### config.mk
export PLATFORM = ihp-sg13g2
export DESIGN_NAME = alu_share_ctrl
export DESIGN_NICKNAME = d
export VERILOG_FILES = /design/src/rtl/alu_share_ctrl_pkg.sv /design/src/rtl/alu_share_ctrl_rr_arb2.sv /design/src/rtl/alu_share_ctrl.sv
export SDC_FILE = /design/constraint.sdc
export NUM_CORES = 1
export LEC_CHECK = 0
export BUFFER_PORTS_ARGS = -buffer_cell sg13g2_buf_2
export CORE_MARGIN = 22
export CORE_UTILIZATION = 42
export CTS_BUF_LIST = sg13g2_buf_4 sg13g2_buf_8
export CTS_CLUSTER_DIAMETER = 150
export DETAILED_ROUTE_END_ITERATION = 8
export PLACE_DENSITY = 0.94
export SYNTH_ARGS = -nofsm -noshare
export SYNTH_HDL_FRONTEND = slang
export SYNTH_SLANG_ARGS = --single-unit
### constraint.sdc
create_clock -name clk -period 1.48 [get_ports clk]
set_input_delay 0.074 -clock clk [delete_from_list [all_inputs] [get_ports clk]]
set_output_delay 0.074 -clock clk [all_outputs]
set_load 0.05 [all_outputs]
### src/rtl/alu_share_ctrl_pkg.sv
// Shared ALU definitions: opcode encodings and flag bit positions.
// Used by the ALU, the decoder and the ALU sharing front end.
package alu_share_ctrl_pkg;

  typedef enum logic [2:0] {
    ALU_ADD = 3'b000,
    ALU_SUB = 3'b001,
    ALU_AND = 3'b010,
    ALU_OR  = 3'b011,
    ALU_XOR = 3'b100,
    ALU_SHL = 3'b101,
    ALU_SHR = 3'b110,
    ALU_PASS = 3'b111
  } alu_op_e;

  localparam int unsigned FLAG_N = 0;
  localparam int unsigned FLAG_V = 1;
  localparam int unsigned FLAG_Z = 2;
  localparam int unsigned FLAG_W = 3;

endpackage

### src/rtl/alu_share_ctrl_rr_arb2.sv
// Two-way round-robin arbiter; the priority pointer moves past the winner
// only when the grant is actually taken.
module rr_arb2 (
  input  logic       clk,
  input  logic       rst,
  input  logic [1:0] req,
  input  logic       advance,
  output logic [1:0] gnt
);

  logic prio;

  always_ff @(posedge clk or posedge rst) begin
    if (rst) begin
      prio <= 1'b0;
    end else if (advance) begin
      prio <= ~gnt[1];
    end
  end

  always_comb begin
    gnt = req;
    if (&req) begin
      gnt = prio ? 2'b10 : 2'b01;
    end
  end

endmodule

### src/rtl/alu_share_ctrl.sv
// Shares one combinational ALU between the execute stage and the
// address/branch-compare unit; owns the response slot and the N/V/Z flags.
module alu_share_ctrl
  import alu_share_ctrl_pkg::*;
#(
  parameter int unsigned W    = 16,
  parameter int unsigned NREQ = 2
) (
  input  logic              clk,
  input  logic              rst,
  input  logic [1:0]        req_valid,
  output logic [1:0]        req_ready,
  input  logic [2:0]        req_op0,
  input  logic [2:0]        req_op1,
  input  logic [W-1:0]      req_a0,
  input  logic [W-1:0]      req_a1,
  input  logic [W-1:0]      req_b0,
  input  logic [W-1:0]      req_b1,
  input  logic              req_upd0,
  input  logic              req_upd1,
  output logic [1:0]        rsp_valid,
  input  logic [1:0]        rsp_ready,
  output logic [W-1:0]      rsp_data,
  output logic [FLAG_W-1:0] rsp_flags,
  output logic [FLAG_W-1:0] flags,
  output logic [2:0]        alu_op,
  output logic [W-1:0]      alu_in1,
  output logic [W-1:0]      alu_in2,
  output logic [FLAG_W-1:0] alu_flag_in,
  input  logic [W-1:0]      alu_out,
  input  logic [FLAG_W-1:0] alu_flag
);

  logic [1:0]      gnt;
  logic [NREQ-1:0] drain_hit;
  logic            drain;
  logic            free;
  logic            acc;
  logic            sel;
  logic            upd_sel;

  // A ready bit without a matching valid bit is ignored by the mask.
  assign drain_hit = rsp_valid & rsp_ready;
  assign drain     = |drain_hit;
  assign free      = ~|rsp_valid | drain;
  assign req_ready = gnt & {2{free & ~rst}};
  assign acc       = |(req_valid & req_ready);

  rr_arb2 u_arb (
    .clk     (clk),
    .rst     (rst),
    .req     (req_valid),
    .advance (acc),
    .gnt     (gnt)
  );

  // With no grant sel stays 0, so requester 0 drives the (don't-care) ALU inputs.
  always_comb begin
    sel     = gnt[1];
    alu_op  = sel ? req_op1  : req_op0;
    alu_in1 = sel ? req_a1   : req_a0;
    alu_in2 = sel ? req_b1   : req_b0;
    upd_sel = sel ? req_upd1 : req_upd0;
  end

  assign alu_flag_in = flags;

  always_ff @(posedge clk or posedge rst) begin
    if (rst) begin
      rsp_valid <= '0;
      rsp_data  <= '0;
      rsp_flags <= '0;
      flags     <= '0;
    end else if (acc) begin
      rsp_valid <= gnt;
      rsp_data  <= alu_out;
      rsp_flags <= alu_flag;
      if (upd_sel) begin
        flags <= alu_flag;
      end
    end else if (drain) begin
      rsp_valid <= '0;
    end
  end

endmodule

After elaboration in Yosys (flattened, before gate mapping)
Index checks and enable logic that the tools add are counted.

Register bits after elaboration: 25. Logic and storage cells: 27. Output and inout bits: 64. Input port bits: 97.

Reductions and logical operators: 7. Multiplexer cells: 8. Bitwise operators: 7.

Operators by type and width (count): 2-to-1 mux 16 bit (2); 2-to-1 mux 2 bit (4); bitwise AND 2 bit (3); OR reduction 2 bit (3); AND reduction 2 bit (2); 2-to-1 mux 3 bit (1); NOT 1 bit (2); nonzero test 2 bit (1); bitwise AND 1 bit (1); zero test 1 bit (1); 2-to-1 mux 1 bit (1); OR 1 bit (1).

Longest topological paths before layout
Gate-level depths: netlist of run 1.

Depth in word-level cells: 8. Mapped depth: 5. Depth with buffers taken out: 4.

Cells and area by module
Synthesis of run 1 repeated with hierarchy kept, for this count alone.

Cell total of the unflattened synthesis: 117. Area total of the unflattened synthesis: 2616.3 um2.

Modules (own cells, without submodules): alu_share_ctrl (sequential area each 1175.7 um2, area each 2503.8 um2, instances 1, cells each 108); rr_arb2 (sequential area each 49.0 um2, area each 112.5 um2, instances 1, cells each 9).

Worst setup path after synthesis of run 1
Ideal clock, no wire load.

Path kind: register to register. Start: register rsp_valid[0]. End: register rsp_data[10]. Buffers on the path: 2. Required time: 1.357 ns. Stages on the path, launching flop included: 6. Arrival time: 1.080 ns. Period minus slack after synthesis: 1.203 ns. Slack: 0.277 ns. Library setup time: 0.123 ns. Cell sequence: dfrbpq_1 > a22oi_1 > a221oi_1 > buf_8 > buf_16 > mux2_1.

Cells in the longest elaborated chain, start to end: 7. Elaborated cells on any way between the ends: 9. Those cells by class: bitwise: 5; reduce/logical: 4.

Ends and longest elaborated chain: start, declared (line alu_share_ctrl.sv:21) `output logic [1:0] rsp_valid,`; start signal, assigned (line alu_share_ctrl.sv:75) `rsp_valid <= gnt;`; bitwise AND 2 bit / OR reduction 2 bit (equally long branches) (line alu_share_ctrl.sv:43, alu_share_ctrl.sv:45); OR reduction 2 bit / zero test 1 bit (equally long branches) (line alu_share_ctrl.sv:44, alu_share_ctrl.sv:45); OR 1 bit (*) (line alu_share_ctrl.sv:45) `assign free = ~|rsp_valid | drain;`; bitwise AND 1 bit (*) (line alu_share_ctrl.sv:46) `assign req_ready = gnt & {2{free & ~rst}};`; bitwise AND 2 bit (*) (line alu_share_ctrl.sv:46); bitwise AND 2 bit (*) (line alu_share_ctrl.sv:47) `assign acc = |(req_valid & req_ready);`; OR reduction 2 bit (*) (line alu_share_ctrl.sv:47); end signal, assigned (line alu_share_ctrl.sv:76) `rsp_data <= alu_out;`; end, declared (line alu_share_ctrl.sv:23) `output logic [W-1:0] rsp_data,`.

Mark *: on every way between the ends. The rest lies on a longest branch, timed or not. A chain may end at the register's enable or synchronous reset.

Worst setup path in the final report of run 1
Start: register u_arb.prio. End: output port alu_in1[3].

Cells in the longest elaborated chain, start to end: 3.

Ends and longest elaborated chain: start, declared (line alu_share_ctrl_rr_arb2.sv:11) `logic prio;`; start signal, assigned (line alu_share_ctrl_rr_arb2.sv:17) `prio <= ~gnt[1];`; 2-to-1 mux 2 bit (line alu_share_ctrl_rr_arb2.sv:24) `gnt = prio ? 2'b10 : 2'b01;`; 2-to-1 mux 2 bit (line alu_share_ctrl_rr_arb2.sv:23) `if (&req) begin`; 2-to-1 mux 16 bit (line alu_share_ctrl.sv:61) `alu_in1 = sel ? req_a1 : req_a0;`; end, declared (line alu_share_ctrl.sv:27) `output logic [W-1:0] alu_in1,`.

No other way between the ends.

==> flow_metrics.tcl, run 1 <==
set metrics [dict create \
    status "finished, final reports clean" \
    tightest_slew_ns 0.212 \
    cts_made_buffers 5 \
    synthesis.area_per_instance_um2 22.6 \
    mappedNetlistNets 213 \
    finalNonFillerCells 293 \
    final_layout_size_suffix_gt1_frac 0.614 \
    cp-endpoint "alu_in1[3]" \
    finalCoreUtilization 0.705 \
    final_critical_path_setup_slack_ns 0.158 \
    rows 20 \
    route.detailed.drc 0 \
    cts_buffer_depth 2 \
    dp_worst_setup_slack_ns 0.274 \
    final_nets 389 \
    final_min_period_over_clock_period 0.893 \
    tap-cell-count 0 \
    final_number_of_hold_violating_endpoints 0 \
    worstSetupPathDepth 6 \
    vdd_drop_max_mv 6.20 \
    fin_hold_ws_ns 0.0784 \
    worst_clock_skew_ns 0.00238 \
    cts-root-buf "buf_4" \
    grt_pass1_vias 1647 \
    timing_worst_setup_path_type "reg -> out" \
    largest_net_degree_at_the_start_of_global_routing 9 \
    dr_total_vias 1436 \
    wire_length_of_the_first_global_routing_pass_um 14100 \
    grt_setup_unrepaired "no" \
    final_area_um2 4200 \
    detailed_place_hpwl_um 9220 \
    static_leakage_power_nw 152 \
    area_contributors_post_synth "dfrbpq_1 47%, mux2_1 33%, mux2_2 6.9%" \
    avgRoutedWirePerCell_um 34.3 \
    worstPathRequired_ns 1.41 \
    finalWirelength_um 10000 \
    dr.pass1.iters 4 \
    syn_inst 116 \
    timing.critical_path.fanout_max 8 \
    report.power.total_mw 3.31 \
    top_level_ports 161 \
    drt_iter0_drc 40 \
    weighted_congestion_at_the_end_of_routability_driven_global_placement 0.702 \
    worstSetupStartpointType "register" \
    cts-htree-levels 2 \
    multi_input_comb_area_um2 1250 \
    yosysSeqAreaShare 0.467 \
    postSynthRegisterBits 25 \
    insertedDiodeCount 0 \
    worstReg2RegStart "rsp_valid[0]" \
    synthesis.area_um2 2620 \
    finalSetupViolCount 0 \
    timing.reg2reg.worst_path_depth 5 \
    tritoncts "done" \
    worst_slew_margin_rel 0.916 \
    regToRegSetupSlack_ns 0.30 \
    crit_buf_inv 4 \
    worst_r2r_dst "rsp_data[3]" \
    die_area_um2 15100 \
    crit_path_max_delay_family "buffers and inverters" \
    fin_tns_setup_ns 0 \
    critical_path.most_common_cell "buf_2" \
    insertion_delay_ns 0.19 \
    fmax_ghz 0.757 \
    gr-total-overflow 0 \
    cellPowerDensity_nw_per_um2 788 \
    max_cap_viol_count 0 \
    cp_cell_sequence "inv_1 > a21oi_2 > buf_8 > buf_2 > mux2_1 > buf_2" \
    setup.worst_path.end_class "primary output" \
    timing.hold.worst.class "in -> reg" \
    numPlacedInstances 285 \
    drt.antenna.violating_nets 0 \
    synth-main-ff-cell "dfrbpq_1" \
    synth-warning-count 1 \
    layout_min_cycle_time_ns 1.32 \
    cts_post_setup_buffers_inserted 0 \
    critical-path-max-stage-delay_ns 0.20 \
    route.detailed.vias_per_inst 4.90 \
    count_of_port_buffers_added_during_placement 160 \
    cp.arrival_ns 1.25 \
    area_growth_from_synthesis_to_layout_pct 60.2 \
    fp.dieW_um 123 \
    post-synth-top-area-cell "dfrbpq_1" \
    fanout_violations 0 \
    layout.area.seq_um2 1220 \
    global_route.usage.total 0.0889 \
    cts.clk_slew.worst_paths_ns 0.05 \
    core_region_area_um2 5950 \
    synth_cell_type_count 19 \
    starting_density_of_the_core 0.440 \
    worst_setup_path_startpoint "u_arb.prio" \
    post-synth-top-area-fraction 0.467 \
    number_of_antenna_violations_at_the_first_check_in_global_routing 0 \
    filler_cell_count 252 \
    worst_path_max_delay_cell "dfrbpq_1" \
    final_max_tran_viols 0 \
    numClockSinks 25 \
    dpl_cell_area_um2 4100 \
    height_of_the_die_um 123 \
]
==> flip-flops by register name, indices dropped and copies added, names as in the netlist <==
register     count
rsp_data        16
rsp_valid        2
alu_flag_in      3
u_arb.prio       1
rsp_flags        3
==> Yosys cell counts, types with 2 or more instances <==
master	n
nand2b_1	2
buf_1	3
or2_1	2
nor2_1	2
a21oi_1	5
inv_1	5
buf_2	4
dfrbpq_1	25
a22oi_1	2
mux2_1	48
nand2_1	2
mux2_2	9
==> worst min-delay path by stage <==
stage / from / endpoint / slack [ns] / cells past startpoint
2_1_floorplan: alu_out[10] / rsp_data[10] / 0.20 / 1
3_3_place_gp: alu_out[12] / rsp_data[12] / 0.27 / 2
3_5_place_dp: alu_out[9] / rsp_data[9] / 0.27 / 2
4_1_cts: alu_out[9] / rsp_data[9] / 0.07 / 2
5_1_grt: alu_out[9] / rsp_data[9] / 0.06 / 2
6_report: alu_out[10] / rsp_data[10] / 0.08 / 2
==> layout make-up <==
type                            count  share of cell area
Timing Repair Buffer              178               0.384
Clock buffer                        5              0.0173
Clock inverter                      3             0.00389
Sequential cell                    25               0.292
Inverter                            5             0.00648
Multi-Input combinational cell     77               0.297
==> per-layer routing <==
| metal | global-route usage | routed length (um) | vias up |
|---|---|---|---|
| Metal5 | 0 | 0 | - |
| Metal3 | 0.187 | 6100 | 22 |
| Metal2 | 0.161 | 3800 | 625 |
| Metal4 | 0.00306 | 146 | 0 |
| Metal1 | - | - | 789 |
==> cell usage in the layout (no fill, tap or decap), drive strengths merged <==
cell      n
and3      1
nand2     2
nor2      2
a221oi    1
nand3b    1
mux2     57
nand2b    2
o21ai     1
a21oi     5
or2       2
and2      1
buf     183
dfrbpq   25
a22oi     2
inv       8
==> repair_timing <==
| action | in CTS | in global routing |
|---|---|---|
| gates resized for setup | 0 | 1 |
| endpoints found under the hold margin | 0 | 0 |
| setup endpoints to repair | 0 | 28 |
| hold buffers | 0 | 0 |
==> kinds of logic (layout without fill, tap and decap cells) <==
logic type	Yosys count	after routing	share of synthesized area
mux	57	57	0.401
buf+inv	14	191	0.0589
compound gates	9	9	0.0346
simple gates	11	11	0.0381
flops	25	25	0.467
==> power breakdown <==
group	internal, mW	total [mW]	switching (mW)
clock	0.131	0.271	0.140
combinational	0.612	1.67	1.06
sequential	1.27	1.37	0.0998
total	2.01	3.31	1.30
==> worst reg2reg max path, stage delays in order, from the launching register on <==
cell	delay, ns
dfrbpq_1	0.22
a22oi_1	0.11
a221oi_1	0.15
buf_1	0.18
buf_2	0.19
mux2_2	0.21
No activity file was read; power rests on OpenSTA's default activity.
==> run 2, diff against run 1 <==
- RECOVER_POWER: default -> 100
==> flow_metrics.tcl, run 2 (synthesis results as in run 1) <==
set metrics [dict create \
    status "finished, final reports clean" \
    cts_post_setup_buffers_inserted 0 \
    layout_min_cycle_time_ns 1.35 \
    worst_slew_margin_rel 0.900 \
    dr_total_vias 1455 \
    top_level_ports 161 \
    avgRoutedWirePerCell_um 34.2 \
    cts-htree-levels 2 \
    filler_cell_count 295 \
    setup.worst_path.end_class "primary output" \
    grt_setup_unrepaired "no" \
    fin_tns_setup_ns 0 \
    largest_register_ff_count 16 \
    final_number_of_hold_violating_endpoints 0 \
    dr.pass1.iters 4 \
    max_cap_viol_count 0 \
    final_common_cell "buf_2" \
    timing_worst_setup_path_type "reg -> out" \
    finalWirelength_um 10000 \
    cellPowerDensity_nw_per_um2 783 \
    tightest_slew_ns 0.250 \
    largest_net_degree_at_the_start_of_global_routing 9 \
    cts_hold_buf 0 \
    largest_register "rsp_data" \
    area_growth_from_synthesis_to_layout_pct 56.0 \
    tap-cell-count 0 \
    numClockSinks 25 \
    detailed_place_hpwl_um 9220 \
    height_of_the_die_um 123 \
    timing.critical_path.fanout_max 8 \
    gr-total-overflow 0 \
    count_of_port_buffers_added_during_placement 160 \
    route.detailed.drc 0 \
    die_area_um2 15100 \
    drt.antenna.violating_nets 0 \
    final_nets 389 \
    dpl_cell_area_um2 4100 \
    drt_iter0_drc 49 \
    grt_pass1_vias 1647 \
    core_region_area_um2 5950 \
    final_critical_path_setup_slack_ns 0.131 \
    timing.hold.worst.class "in -> reg" \
    global_route.usage.total 0.0889 \
    weighted_congestion_at_the_end_of_routability_driven_global_placement 0.702 \
    route.detailed.vias_per_inst 4.97 \
    cts_buffer_depth 2 \
    dp_worst_setup_slack_ns 0.274 \
    fp.dieW_um 123 \
    insertedDiodeCount 0 \
    tritoncts "done" \
    vdd_drop_max_mv 5.84 \
    number_of_antenna_violations_at_the_first_check_in_global_routing 0 \
    final_min_period_over_clock_period 0.912 \
    worstSetupStartpointType "register" \
    layout_common_cells "102 x buf_2, 74 x buf_1, 48 x mux2_1, 25 x dfrbpq_1, 9 x mux2_2" \
    cp.arrival_ns 1.28 \
    cts.clk_slew.worst_paths_ns 0.05 \
    static_leakage_power_nw 148 \
    cts-root-buf "buf_4" \
    wire_length_of_the_first_global_routing_pass_um 14100 \
    insertion_delay_ns 0.19 \
    worstPathRequired_ns 1.41 \
    final_layout_size_suffix_gt1_frac 0.406 \
    worst_clock_skew_ns 0.00267 \
    final_area_um2 4090 \
    fanout_violations 0 \
    fin_hold_ws_ns 0.0784 \
    multi_input_comb_area_um2 1250 \
    layout.area.seq_um2 1220 \
    starting_density_of_the_core 0.440 \
    fmax_ghz 0.741 \
    finalSetupViolCount 0 \
    rows 20 \
    cts_made_buffers 5 \
    final_max_tran_viols 0 \
    post_cts_resize_count 0 \
]
[run 2: changes by cell type in the layout (fill, tap and decap cells not counted)]
cell   previous run  this run
buf_1            13        74
buf_2           163       102
[run 2: final timing paths]
kind,from,endpoint,slack [ns],cells past startpoint
setup / recovery,u_arb.prio,alu_in1[9],0.13,6
hold reg to reg,rsp_data[12],rsp_data[12],0.32,1
hold / removal,alu_out[9],rsp_data[9],0.08,2
setup reg to reg,rsp_valid[0],rsp_data[3],0.22,5
max in group asynchronous,rst,rsp_data[4],0.87,4
min in group asynchronous,rst,alu_flag_in[2],0.22,2
[run 2: stage by stage]
stage	total power [mW]	std cells	utilization
global route	3.33	293	0.687
global placement	3.01	285	0.690
CTS	3.32	293	0.705
floorplan	2.53	116	-
detailed placement	3.05	285	0.690
finish	3.20	293	0.687
[run 2: cell type report]
class,count,share of cell area
inverter,5,0.00666
multi-input combinational,77,0.305
sequential,25,0.300
timing repair buffer,178,0.367
clock buffer,5,0.0178
clock inverter,3,0.00399
[run 2: critical path, stage by stage (launching register included)]
cell      delay (ns)
dfrbpq_1        0.20
inv_1           0.07
a21oi_2         0.17
buf_8           0.13
buf_2           0.14
mux2_1          0.19
buf_1           0.19
[run 2: metal layers]
metal | up-vias | routed length [um] | GRT usage
Metal5 | - | 0 | 0
Metal4 | 0 | 197 | 0.00306
Metal3 | 26 | 6090 | 0.187
Metal2 | 641 | 3730 | 0.161
Metal1 | 788 | - | -
[run 2: power breakdown]
group / total [mW] / internal (mW) / switching [mW]
Clock: 0.271 / 0.131 / 0.140
Sequential: 1.36 / 1.27 / 0.0931
Combinational: 1.57 / 0.519 / 1.05
